`config.mk`:
```
export PLATFORM = asap7
export DESIGN_NAME = fcu_rr
export DESIGN_NICKNAME = d
export VERILOG_FILES = /design/src/rtl/fcu_pkg.sv /design/src/rtl/fcu_rr_arbiter.sv /design/src/rtl/fcu_rr.sv
export SDC_FILE = /design/constraint.sdc
export NUM_CORES = 1
export LEC_CHECK = 0
export BUFFER_PORTS_ARGS = -buffer_cell BUFx2_ASAP7_75t_R
export CELL_PAD_IN_SITES_DETAIL_PLACEMENT = 0
export CELL_PAD_IN_SITES_GLOBAL_PLACEMENT = 1
export CORE_ASPECT_RATIO = 0.7
export CORE_MARGIN = 1.2
export CORE_UTILIZATION = 35
export CORNER = BC
export CTS_CLUSTER_SIZE = 12
export DETAILED_ROUTE_END_ITERATION = 8
export PLACE_DENSITY_LB_ADDON = 0.1
export SLEW_MARGIN = 20
export SYNTH_ARGS = -nofsm -noshare
export SYNTH_HDL_FRONTEND = slang
export SYNTH_SLANG_ARGS = --single-unit
```
`constraint.sdc`:
```
# times in ps, capacitances in fF
create_clock -name clk -period 650 [get_ports clk]
set_input_delay 32.5 -clock clk [delete_from_list [all_inputs] [get_ports clk]]
set_output_delay 32.5 -clock clk [all_outputs]
set_load 2 [all_outputs]
```
`src/rtl/fcu_pkg.sv`:
```
// Shared types for the round-robin credit flow control unit: port naming and lock state.
package fcu_pkg;

    localparam int NUM_PORTS_DEF = 5;

    typedef enum logic [2:0] {
        PORT_NORTH = 3'd0,
        PORT_SOUTH = 3'd1,
        PORT_EAST  = 3'd2,
        PORT_WEST  = 3'd3,
        PORT_LOCAL = 3'd4
    } port_e;

    typedef enum logic {
        LK_UNLOCKED = 1'b0,
        LK_LOCKED   = 1'b1
    } lock_e;

endpackage

```
`src/rtl/fcu_rr_arbiter.sv`:
```
// Round-robin arbiter: first masked request strictly after the pointer, wrapping modulo N.
module rr_arbiter #(
    parameter int N  = 5,
    parameter int IW = 3
) (
    input  logic [N-1:0]  req_i,
    input  logic [IW-1:0] ptr_i,
    input  logic [N-1:0]  mask_i,
    output logic [N-1:0]  gnt_o,
    output logic [IW-1:0] gnt_idx_o,
    output logic          any_o
);

    logic [N-1:0] masked;

    always_comb begin
        int idx;
        masked    = req_i & mask_i;
        gnt_o     = '0;
        gnt_idx_o = '0;
        any_o     = 1'b0;
        idx       = 0;
        for (int k = 1; k <= N; k++) begin
            idx = (int'(ptr_i) + k) % N;
            if (!any_o && masked[idx]) begin
                any_o      = 1'b1;
                gnt_o[idx] = 1'b1;
                gnt_idx_o  = IW'(idx);
            end
        end
    end

endmodule

```
`src/rtl/fcu_rr.sv`:
```
// Credit-based flow control for one NoC router: per-output credits, round-robin
// arbitration, wormhole locking until the tail flit, and a sticky error flag.
module fcu_rr
    import fcu_pkg::*;
#(
    parameter int NUM_PORTS    = NUM_PORTS_DEF,
    parameter int PORT_W       = 3,
    parameter int CREDIT_DEPTH = 4,
    parameter int CNT_W        = $clog2(CREDIT_DEPTH + 1)
) (
    input  logic                          clk,
    input  logic                          rst_n,
    input  logic [NUM_PORTS-1:0]          req_valid_i,
    input  logic [NUM_PORTS*PORT_W-1:0]   req_port_addr_i,
    input  logic [NUM_PORTS-1:0]          req_tail_i,
    input  logic [NUM_PORTS-1:0]          credit_en_i,
    output logic [NUM_PORTS-1:0]          grant_o,
    output logic [NUM_PORTS-1:0]          out_valid_o,
    output logic [NUM_PORTS*PORT_W-1:0]   xbar_sel_o,
    output logic [NUM_PORTS*CNT_W-1:0]    credit_cnt_o,
    output logic                          err_o
);

    logic [CNT_W-1:0]     credit_q [NUM_PORTS];
    logic [CNT_W-1:0]     credit_d [NUM_PORTS];
    lock_e                lock_q   [NUM_PORTS];
    lock_e                lock_d   [NUM_PORTS];
    logic [PORT_W-1:0]    owner_q  [NUM_PORTS];
    logic [PORT_W-1:0]    owner_d  [NUM_PORTS];
    logic [PORT_W-1:0]    ptr_q    [NUM_PORTS];
    logic [PORT_W-1:0]    ptr_d    [NUM_PORTS];
    logic                 err_q, err_d;

    logic [PORT_W-1:0]    addr     [NUM_PORTS];
    logic [NUM_PORTS-1:0] req_m    [NUM_PORTS];
    logic [NUM_PORTS-1:0] mask_m   [NUM_PORTS];
    logic [NUM_PORTS-1:0] gnt_m    [NUM_PORTS];
    logic [PORT_W-1:0]    gidx     [NUM_PORTS];
    logic [NUM_PORTS-1:0] any_g;

    // Out-of-range addresses never match any output index, so they are never requested.
    always_comb begin
        for (int i = 0; i < NUM_PORTS; i++) addr[i] = req_port_addr_i[i*PORT_W +: PORT_W];
        for (int o = 0; o < NUM_PORTS; o++) begin
            for (int i = 0; i < NUM_PORTS; i++) begin
                req_m[o][i]  = req_valid_i[i] && (addr[i] == PORT_W'(o)) && (credit_q[o] != '0);
                mask_m[o][i] = (lock_q[o] == LK_UNLOCKED) || (owner_q[o] == PORT_W'(i));
            end
        end
    end

    for (genvar o = 0; o < NUM_PORTS; o++) begin : g_arb
        rr_arbiter #(.N(NUM_PORTS), .IW(PORT_W)) u_arb (
            .req_i     (req_m[o]),
            .ptr_i     (ptr_q[o]),
            .mask_i    (mask_m[o]),
            .gnt_o     (gnt_m[o]),
            .gnt_idx_o (gidx[o]),
            .any_o     (any_g[o])
        );
    end

    always_comb begin
        grant_o      = '0;
        out_valid_o  = '0;
        xbar_sel_o   = '0;
        credit_cnt_o = '0;
        for (int o = 0; o < NUM_PORTS; o++) begin
            credit_cnt_o[o*CNT_W +: CNT_W] = credit_q[o];
            if (rst_n && any_g[o]) begin
                grant_o                      = grant_o | gnt_m[o];
                out_valid_o[o]               = 1'b1;
                xbar_sel_o[o*PORT_W +: PORT_W] = gidx[o];
            end
        end
    end

    assign err_o = err_q;

    always_comb begin
        err_d = err_q;
        for (int i = 0; i < NUM_PORTS; i++) begin
            if (req_valid_i[i] && int'(addr[i]) >= NUM_PORTS) err_d = 1'b1;
        end
        for (int o = 0; o < NUM_PORTS; o++) begin
            credit_d[o] = credit_q[o];
            lock_d[o]   = lock_q[o];
            owner_d[o]  = owner_q[o];
            ptr_d[o]    = ptr_q[o];
            if (any_g[o] && !credit_en_i[o]) begin
                credit_d[o] = credit_q[o] - 1'b1;
            end else if (!any_g[o] && credit_en_i[o]) begin
                if (credit_q[o] == CNT_W'(CREDIT_DEPTH)) err_d = 1'b1;
                else                                      credit_d[o] = credit_q[o] + 1'b1;
            end
            if (any_g[o]) begin
                ptr_d[o]   = gidx[o];
                owner_d[o] = gidx[o];
                lock_d[o]  = |(gnt_m[o] & req_tail_i) ? LK_UNLOCKED : LK_LOCKED;
            end
        end
    end

    always_ff @(posedge clk or negedge rst_n) begin
        if (!rst_n) begin
            for (int o = 0; o < NUM_PORTS; o++) begin
                credit_q[o] <= CNT_W'(CREDIT_DEPTH);
                lock_q[o]   <= LK_UNLOCKED;
                owner_q[o]  <= '0;
                ptr_q[o]    <= PORT_W'(NUM_PORTS - 1);
            end
            err_q <= 1'b0;
        end else begin
            for (int o = 0; o < NUM_PORTS; o++) begin
                credit_q[o] <= credit_d[o];
                lock_q[o]   <= lock_d[o];
                owner_q[o]  <= owner_d[o];
                ptr_q[o]    <= ptr_d[o];
            end
            err_q <= err_d;
        end
    end

endmodule

```
==> results.yml, run 1 <==
layout:
  final_core_util_pct: 37.6
  nNetsFinal: 1089
  fill_cells: 1680
  num_antenna_cells: 0
  area_delta_synth_final_pct: 5.06
  drive_above_1_share_pct: 38.8
  seq_area_um2: 15.5
  multiInputGateArea_um2: 94.0
yosys:
  synth-seq-cells: 41
  syn_area_um2: 119
  synth_flop_cell: "DFFASRHQNx1"
  synth_top_cell_area_share_pct: 13.1
  synth.area.top_cells: "DFFASRHQNx1 (13%), AND2x2 (8.1%), AO21x1 (6.6%)"
  yosysTopAreaCell: "DFFASRHQNx1"
  syn_area_per_cell_um2: 0.120
  postSynthCellCount: 991
  yosys_warnings: 1
  synthArstFlopShare_pct: 100
  yosysMostFrequentCell: "AND2x2"
  ys_top_cells_by_count: "AND2x2 (110), AO21x1 (89), AND3x1 (76)"
  yosys.cell_types.count: 59
  ys_seq_area_share_pct: 13.1
timing:
  min_period_ps: 509
  slew_viol_final: 0
  rsz0062_at_grt: "no"
  skew_ps: 2.55
  fin_ws_ps: 141
  tns_ps: 0
  report.final.hold_viol_count: 0
  maxSlewHeadroom_pct: 53.3
  max_freq_mhz: 1960
  tightest_slew_ps: 149
  post-route-period-util_pct: 78.3
  finalSetupViolCount: 0
clock_tree:
  cts_tree: "built"
  ctsHoldBuffers: 0
  cts_made_buffers: 5
  ctsHtreeMaxLevel: 2
  clockRootBuffer: "BUFx8"
  clkTransAtPathRegs_ps: 17
  cts-resized-gates: 0
  clockBufferDepth: 2
  insertion_delay_ps: 41
  clock-sinks: 41
  postCtsSetupRepairBufs: 0
global_route:
  grt-ovfl-total: 0
  grt_pass1_vias: 9131
  grt_max_degree: 31
  busiest_layer: "M2"
  use_m2_pct: 25.9
  gr-usage-all-layers_pct: 9.80
  grt_pass1_wl_um: 5400
  m3_usage_pct: 17.9
  grt_util_m4_pct: 2.49
routing:
  via_count: 10900
  detail_route.vias_per_cell: 9.31
  drc: 0
  drtIter0Drc: 288
  firstDrtPassIters: 4
  route.m3.wl_um: 1660
  wl_m4_um: 346
  routedLengthm2_um: 1610
  wl_per_cell_um: 3.16
  drt-total-wl_um: 3700
  final_antenna_net_count: 0
die:
  ioPinCount: 73
  dieArea_um2: 435
  chipWidth_um: 24.4
  core-area_um2: 331
  fp-row-count: 56
  die_h_um: 17.8
  start_util_pct: 35.8
power:
  combPwrFrac_pct: 82.1
  powerDensity_nw_per_um2: 17500
  p_clk_share_pct: 3.9
  vdd_drop_max_mv: 3.97
  total_power_uw: 2190
  p_sw_share_pct: 52.3
  p_seq_share_pct: 14.0
  leakage_uw: 0.0786
  power.internal_uw: 1040
  p_sw_uw: 1140
worst_setup_path:
  end_kind: "output port"
  crit_start: "owner_q[4]"
  crit_path_start_kind: "flop"
  cp.arrival_ps: 477
  r2r_cells: 10
  timing.rr.start: "owner_q[4]"
  worstPathRequired_ps: 618
  crit_type: "reg -> out"
  path_max_fanout: 21
status:
  outcome: "complete, no violations"
worst_hold_path:
  hp-class: "in -> async"
placed_design:
  io_buffers: 72
  post-place-ws_ps: 192
  hpwl_um: 2870
  routabilityCongestion: 0.610
run:
  cap_violations: 0
[path summary, 6_finish.rpt]
path                       slack, ps          endpoint
min in group clk                  21         lock_q[4]
max in group asynchronous        555   credit_cnt_o[5]
setup / recovery                 141        grant_o[1]
hold / removal                     6  credit_cnt_o[12]
setup reg to reg                 228  credit_cnt_o[11]
hold reg to reg                   52   credit_cnt_o[5]
[cell type report]
cell class                      instances  share of cell area (%)
Inverter                               76                    2.85
Clock inverter                          3                   0.234
Tap cell                              112                    2.62
Clock buffer                            5                   0.702
Multi-Input combinational cell        818                    75.3
Tie cell                               41                    1.44
Timing Repair Buffer                   74                    4.35
Sequential cell                        41                    12.5
[critical path, stage by stage (launching register included)]
cell,delay (ps)
DFFASRHQNx1,94
INVx1,56
AO21x1,31
AND2x2,21
AO32x1,30
OAI21x1,27
AND3x2,32
AND3x1,47
NOR2x2,19
AO222x2,33
AO221x1,22
BUFx2,16
[state kept, by name (all words and copies together) (netlist names)]
name,cells
owner_q,15
credit_cnt_o,15
lock_q,5
ptr_q,5
err_o,1
[metrics by stage]
step           cells  area [um^2]  hold WS [ps]
2_1_floorplan   1031          120          6.71
3_3_place_gp    1162          124          52.5
3_5_place_dp    1162          124          52.5
4_1_cts         1170          125          8.66
5_1_grt         1170          125          7.11
6_report        1170          125          6.40
[power groups by stage]
stage	Clock [uW]	Sequential, uW	Combinational, uW
2_1_floorplan	0	212	1690
4_1_cts	86.1	306	1780
5_1_grt	89.0	314	1860
6_report	84.5	307	1800
3_3_place_gp	0	309	1800
3_5_place_dp	0	308	1780
[cell families (layout without fill, tap and decap cells)]
| kind of cell | after synthesis | count (layout) | share of synthesized area (%) |
|---|---|---|---|
| compound gates | 353 | 353 | 38.3 |
| other cells | 1 | 41 | 0.0369 |
| buf+inv | 131 | 158 | 7.71 |
| xor+xnor | 27 | 27 | 3.70 |
| simple gates | 436 | 436 | 37.0 |
| fa+ha+maj | 2 | 2 | 0.221 |
| flops | 41 | 41 | 13.1 |
[cells in the final DEF (no fill, tap or decap), types with 31 or more instances in the layout]
| master | Yosys | routed |
|---|---|---|
| AO32x1 | 31 | 31 |
| NAND2x1 | 50 | 50 |
| AND3x1 | 76 | 76 |
| BUFx2 | 22 | 72 |
| OA211x2 | 35 | 35 |
| AO221x1 | 35 | 35 |
| NOR2x1 | 42 | 42 |
| TIEHIx1 | 1 | 41 |
| AO21x1 | 89 | 89 |
| DFFASRHQNx1 | 41 | 41 |
| AND2x2 | 110 | 110 |
| INVx1 | 66 | 66 |
[per-layer routing]
layer	vias up	part of all wire, %
M1	3858	-
M5	0	2.2
M3	789	45
M7	-	0
M6	0	0
M4	84	9.3
M2	6165	44
(Power assumes the default switching activity.)
==> run 2: changes to the inputs <==
--- a/config.mk
+++ b/config.mk
@@ -5,6 +5,7 @@
 export SDC_FILE = /design/constraint.sdc
 export NUM_CORES = 1
 export LEC_CHECK = 0
+export ABC_AREA = 1
 export BUFFER_PORTS_ARGS = -buffer_cell BUFx2_ASAP7_75t_R
 export CELL_PAD_IN_SITES_DETAIL_PLACEMENT = 0
 export CELL_PAD_IN_SITES_GLOBAL_PLACEMENT = 1
==> constraint.sdc (replaced) <==
# times in ps, capacitances in fF
create_clock -name clk -period 500 [get_ports clk]
set_input_delay 25 -clock clk [delete_from_list [all_inputs] [get_ports clk]]
set_output_delay 25 -clock clk [all_outputs]
set_load 2 [all_outputs]
==> run 2 against run 1 <==
Clock power increased by 23%; worst hold slack got worse by 2.5 ps; first-iteration DRC count decreased by 57%; synthesized cell count increased by 29%; area after synthesis increased by 13%; die area increased by 11%; worst setup slack got worse by 87 ps.
==> results.yml, run 2 <==
status:
  outcome: "complete, no violations"
yosys:
  postSynthCellCount: 1275
  yosys_warnings: 1
  synth.area.top_cells: "NAND2x1 (14%), NOR2x1 (13%), DFFASRHQNx1 (12%)"
  synth_top_cell_area_share_pct: 13.7
  synth-seq-cells: 41
  synthArstFlopShare_pct: 100
  yosysMostFrequentCell: "NAND2x1"
  ys_seq_area_share_pct: 11.6
  ys_top_cells_by_count: "NAND2x1 (210), INVx1 (205), NOR2x1 (204)"
  synth_flop_cell: "DFFASRHQNx1"
  syn_area_per_cell_um2: 0.105
  syn_area_um2: 134
  yosysTopAreaCell: "NAND2x1"
  yosys.cell_types.count: 39
worst_setup_path:
  ff2ff_setup_slack_ps: 119
  r2r_cells: 15
  end_kind: "output port"
  worstPathRequired_ps: 475
  cp.arrival_ps: 421
  crit_path_start_kind: "flop"
  timing.rr.end: "err_o"
  timing.rr.start: "ptr_q[2]"
  path_max_fanout: 9
  crit_type: "reg -> out"
global_route:
  gr-usage-all-layers_pct: 9.02
  grt_pass1_wl_um: 5430
  grt_pass1_vias: 9306
  grt-ovfl-total: 0
  grt_max_degree: 35
power:
  vdd_drop_max_mv: 5.17
  total_power_uw: 3490
  powerDensity_nw_per_um2: 24400
  leakage_uw: 0.0856
die:
  ioPinCount: 73
  die_h_um: 18.7
  core-area_um2: 371
  fp-row-count: 59
  dieArea_um2: 483
  chipWidth_um: 25.8
  start_util_pct: 36.0
routing:
  wl_per_cell_um: 2.41
  route.m3.wl_um: 1520
  via_count: 10600
  detail_route.vias_per_cell: 7.13
  final_antenna_net_count: 0
  routedLengthm2_um: 1740
  wl_m4_um: 269
  firstDrtPassIters: 4
  drt-total-wl_um: 3590
  drc: 0
  drtIter0Drc: 123
timing:
  skew_ps: 2.60
  rsz0062_at_grt: "no"
  post-route-period-util_pct: 89.2
  tightest_slew_ps: 80.5
  maxSlewHeadroom_pct: 74.8
  slew_viol_final: 0
  fin_ws_ps: 54.1
  report.final.hold_viol_count: 0
  min_period_ps: 446
  finalSetupViolCount: 0
  max_freq_mhz: 2240
  tns_ps: 0
layout:
  num_antenna_cells: 0
  final_cell_mix: "NAND2x1 (210), INVx1 (205), NOR2x1 (204)"
  nNetsFinal: 1406
  layout_commonest_cell: "NAND2x1"
  drive_above_1_share_pct: 20.1
  fill_cells: 2030
  finalNonFillerCells: 1493
  area_delta_synth_final_pct: 7.12
clock_tree:
  cts_made_buffers: 5
  clock-sinks: 41
  ctsHtreeMaxLevel: 2
  clockRootBuffer: "BUFx8"
  postCtsSetupRepairBufs: 0
  insertion_delay_ps: 40
  clkTransAtPathRegs_ps: 16
  clockBufferDepth: 2
  cts_tree: "built"
run:
  cap_violations: 0
worst_hold_path:
  hp-class: "in -> async"
placed_design:
  post-place-ws_ps: 102
  routabilityCongestion: 0.585
  placed_cells: 1484
  io_buffers: 72
  hpwl_um: 3120
==> run 2: cell types whose count changed in the layout (fill, tap and decap cells not counted), moves of 34 or more <==
cell     before  now
NOR2x1       42  204
AND3x1       76   40
NAND3x1       5   48
OA211x2      35    1
AOI21x1       9   81
NAND2x1      50  210
OAI21x1      22  115
AND2x2      110   52
AO21x1       89   55
INVx1        66  205
==> run 2: cell type report <==
| cell class | count | area [um^2] | share of cell area (%) |
|---|---|---|---|
| inverters | 233 | 10.8 | 7.53 |
| tie cells | 41 | 1.79 | 1.25 |
| clock buffers | 5 | 0.875 | 0.611 |
| flip-flops and latches | 41 | 15.5 | 10.9 |
| multi-input cells | 978 | 105 | 73.4 |
| clock inverters | 3 | 0.248 | 0.173 |
| well taps | 118 | 3.44 | 2.40 |
| repair buffers | 74 | 5.47 | 3.82 |
==> run 2: logic make-up after synthesis <==
group	Yosys count	share of synthesized area [%]
flip-flops	41	11.6
XOR/XNOR	17	2.04
AO/OA/AOI/OAI	318	27.2
buffers and inverters	255	9.75
AND/OR/NAND/NOR	643	49.4
other	1	0.0327
==> run 2: worst max-delay path by stage <==
stage,slack (ps),endpoint,startpoint,cells after the start
floorplan,160,grant_o[2],owner_q[12],17
global placement,97,grant_o[3],owner_q[7],17
detailed placement,102,grant_o[3],owner_q[7],17
CTS,55,grant_o[3],owner_q[7],17
global route,34,grant_o[1],ptr_q[2],17
finish,54,grant_o[3],owner_q[7],17
==> run 2: routing by layer <==
| metal | share of wire, % | track usage [%] | up-vias |
|---|---|---|---|
| M6 | 0 | 0 | 0 |
| M2 | 48 | 24.8 | 5904 |
| M1 | - | - | 4211 |
| M7 | 0 | 0 | - |
| M4 | 7.5 | 2.12 | 60 |
| M5 | 1.9 | 1.10 | 0 |
| M3 | 42 | 15.9 | 469 |
==> run 2: metrics by stage <==
step | instance area (um^2) | util, % | hold slack [ps]
6_report | 143 | 38.6 | 3.90
3_5_place_dp | 142 | 38.3 | 37.4
5_1_grt | 143 | 38.6 | 6.19
4_1_cts | 143 | 38.6 | 5.08
2_1_floorplan | 135 | - | -0.792
3_3_place_gp | 142 | 38.3 | 37.2
==> run 2: report_power, final <==
group | switching [uW] | leakage (uW) | internal (uW) | total (uW)
logic | 2020 | 0.0800 | 1040 | 3060
clock network | 54.7 | 0.000940 | 49.2 | 104
registers | 108 | 0.00468 | 219 | 327
==> run 2: critical path, cell delays in order, from the launching register on <==
cell	delay, ps
DFFASRHQNx1	72
NOR2x1	24
INVx2	15
OA21x2	20
NOR2x1	25
NAND2x2	14
OAI21x1	17
NOR2x2	16
NAND2x1	22
NOR2x2	21
NAND3x2	20
NOR2x2	22
NOR2x2	19
OAI21x1	13
NAND2x1	14
NOR2x1	10
NAND2x1	11
BUFx2	16
==> run 2: what timing repair did <==
item                                    4_1_cts  5_1_grt
endpoints found under the setup margin        0        0
hold buffers                                  1        0
resized for setup                             0        0
hold endpoints to repair                     10        0
==> run 3: changes to the inputs <==
--- a/config.mk
+++ b/config.mk
@@ -11,7 +11,7 @@
 export CELL_PAD_IN_SITES_GLOBAL_PLACEMENT = 1
 export CORE_ASPECT_RATIO = 0.7
 export CORE_MARGIN = 1.2
-export CORE_UTILIZATION = 35
+export CORE_UTILIZATION = 30
 export CORNER = BC
 export CTS_CLUSTER_SIZE = 12
 export DETAILED_ROUTE_END_ITERATION = 8
==> run 3 against run 2 <==
Worst hold slack improved by 6.0 ps; critical path depth unchanged; routed wire length increased by 5.2%; clock skew decreased by 0.40 ps; sequential power about the same; die area increased by 15%; via count decreased by 0.35%; clock-buffer cell count increased by 1; critical path type unchanged; largest cell class unchanged.
==> results.yml, run 3 (synthesis gave the netlist of run 2 again) <==
status:
  outcome: "complete, no violations"
die:
  die_h_um: 20.1
  dieArea_um2: 554
  core-area_um2: 435
  chipWidth_um: 27.6
  ioPinCount: 73
  start_util_pct: 30.7
  fp-row-count: 64
layout:
  layout_commonest_cell: "NAND2x1"
  num_antenna_cells: 0
  final_area_um2: 144
  nNetsFinal: 1405
  final_cell_mix: "NAND2x1 (210), INVx1 (205), NOR2x1 (204)"
  drive_above_1_share_pct: 20.1
  area_delta_synth_final_pct: 8.11
placed_design:
  io_buffers: 72
  hpwl_um: 3290
  place_area_um2: 143
  routabilityCongestion: 0.595
clock_tree:
  cts-resized-gates: 0
  clkTransAtPathRegs_ps: 15
  insertion_delay_ps: 40
  ctsHtreeMaxLevel: 2
  ctsHoldBuffers: 0
  postCtsSetupRepairBufs: 0
  clock-sinks: 41
  cts_tree: "built"
  cts_made_buffers: 5
  clockBufferDepth: 2
  clockRootBuffer: "BUFx8"
worst_setup_path:
  crit_path_cell_trace: "NOR2x1 > INVx2 > OA21x2 > NOR2x1 > NAND2x2 > OAI21x1 > NOR2x2 > NAND2x1 > NOR2x2 > NAND3x2 > NOR2x2 > NOR2x2 > INVx3 > AOI21x1 > NOR3x1 > NAND2x1 > BUFx2"
  timing.rr.start: "ptr_q[2]"
  path_buf_inv: 3
  max_stage_delay_ps: 73
  path_max_fanout: 9
  critPathTopFamily: "simple AND/OR/NAND/NOR gates"
  crit_type: "reg -> out"
  crit_slowest_cell: "DFFASRHQNx1"
  r2r_cells: 18
  worstPathRequired_ps: 475
  timing.rr.end: "credit_cnt_o[14]"
  crit_path_start_kind: "flop"
  ff2ff_setup_slack_ps: 118
  end_kind: "output port"
  crit_path_frequent_cell: "NOR2x2"
  cp.arrival_ps: 427
timing:
  tightest_slew_ps: 153
  skew_ps: 2.20
  rsz0062_at_grt: "no"
  maxSlewHeadroom_pct: 52.3
  post-route-period-util_pct: 90.4
  report.final.hold_viol_count: 0
  max_freq_mhz: 2210
  finalSetupViolCount: 0
  slew_viol_final: 0
  min_period_ps: 452
  tns_ps: 0
worst_hold_path:
  hp-class: "in -> async"
power:
  vdd_drop_max_mv: 4.23
  leakage_uw: 0.0858
  powerDensity_nw_per_um2: 24300
global_route:
  grt_max_degree: 31
  gr-usage-all-layers_pct: 8.16
  grt-ovfl-total: 0
  grt_pass1_wl_um: 5620
  grt_pass1_vias: 9304
routing:
  drt-total-wl_um: 3780
  final_antenna_net_count: 0
  detail_route.vias_per_cell: 6.91
  drtIter0Drc: 156
  via_count: 10600
  drc: 0
  wl_per_cell_um: 2.46
  firstDrtPassIters: 4
run:
  cap_violations: 0
run 3: changes by cell type in the layout (fill, tap and decap cells not counted), sizes merged:
cell	change
INV	-1
run 3: how the worst max path moves through the flow:
| stage | endpoint | slack [ps] | depth (start not counted) | from |
|---|---|---|---|---|
| finish | grant_o[1] | 48 | 17 | owner_q[7] |
| global route | grant_o[1] | 29 | 17 | owner_q[7] |
| CTS | grant_o[1] | 46 | 17 | owner_q[7] |
| detailed placement | grant_o[1] | 93 | 17 | owner_q[7] |
| global placement | grant_o[1] | 86 | 17 | owner_q[7] |
| floorplan | grant_o[2] | 160 | 17 | owner_q[12] |
run 3: routing by layer:
metal,up-vias,part of all wire [%],GRT usage [%],wire (um)
M1,4208,-,-,-
M2,5906,50,23.0,1900
M3,420,43,14.2,1610
M4,73,5.2,1.46,195
M5,0,2.0,1.09,77
M6,0,0,0,0
M7,-,0,0,0
run 3: area by class of cell:
class | instances | area (um^2)
Sequential cell | 41 | 15.5
Clock buffer | 6 | 1.11
Fill cell | 2273 | 290
Multi-Input combinational cell | 978 | 105
Tap cell | 161 | 4.69
Inverter | 233 | 10.8
Timing Repair Buffer | 73 | 5.34
Clock inverter | 2 | 0.204
Tie cell | 41 | 1.79
run 3: worst register-to-register path: stages, from the launching register on:
cell and delay, ps:
DFFASRHQNx1 63, INVx3 14, AND3x1 47, NOR2x2 24, NAND2x2 18, INVx2 8
OAI21x1 6, NAND2x1 10, OAI21x1 25, NOR2x2 24, NAND2x2 25, NOR2x2 14
NAND2x2 21, NOR2x1 18, INVx1 10, OAI21x1 14, INVx2 11, OAI21x1 8
NAND2x1 10
run 3: per-stage QoR:
| stage | hold slack (ps) | total power, uW | worst slack (ps) | instances | util, % |
|---|---|---|---|---|---|
| CTS | 10.1 | 3530 | 46.3 | 1535 | 33.2 |
| global placement | 48.7 | 3430 | 85.8 | 1527 | 32.9 |
| floorplan | -0.792 | 3010 | 160 | 1315 | - |
| detailed placement | 48.2 | 3400 | 92.5 | 1527 | 32.9 |
| finish | 9.94 | 3510 | 47.8 | 1535 | 33.2 |
| global route | 9.70 | 3680 | 29.4 | 1535 | 33.2 |
run 3: report_power, final:
| part | leakage [uW] | internal (uW) | switching (uW) | total, uW |
|---|---|---|---|---|
| Combinational | 0.0799 | 1040 | 2030 | 3070 |
| Sequential | 0.00468 | 219 | 108 | 327 |
| Clock | 0.00115 | 62.1 | 55.0 | 117 |
| Total | 0.0858 | 1320 | 2190 | 3510 |
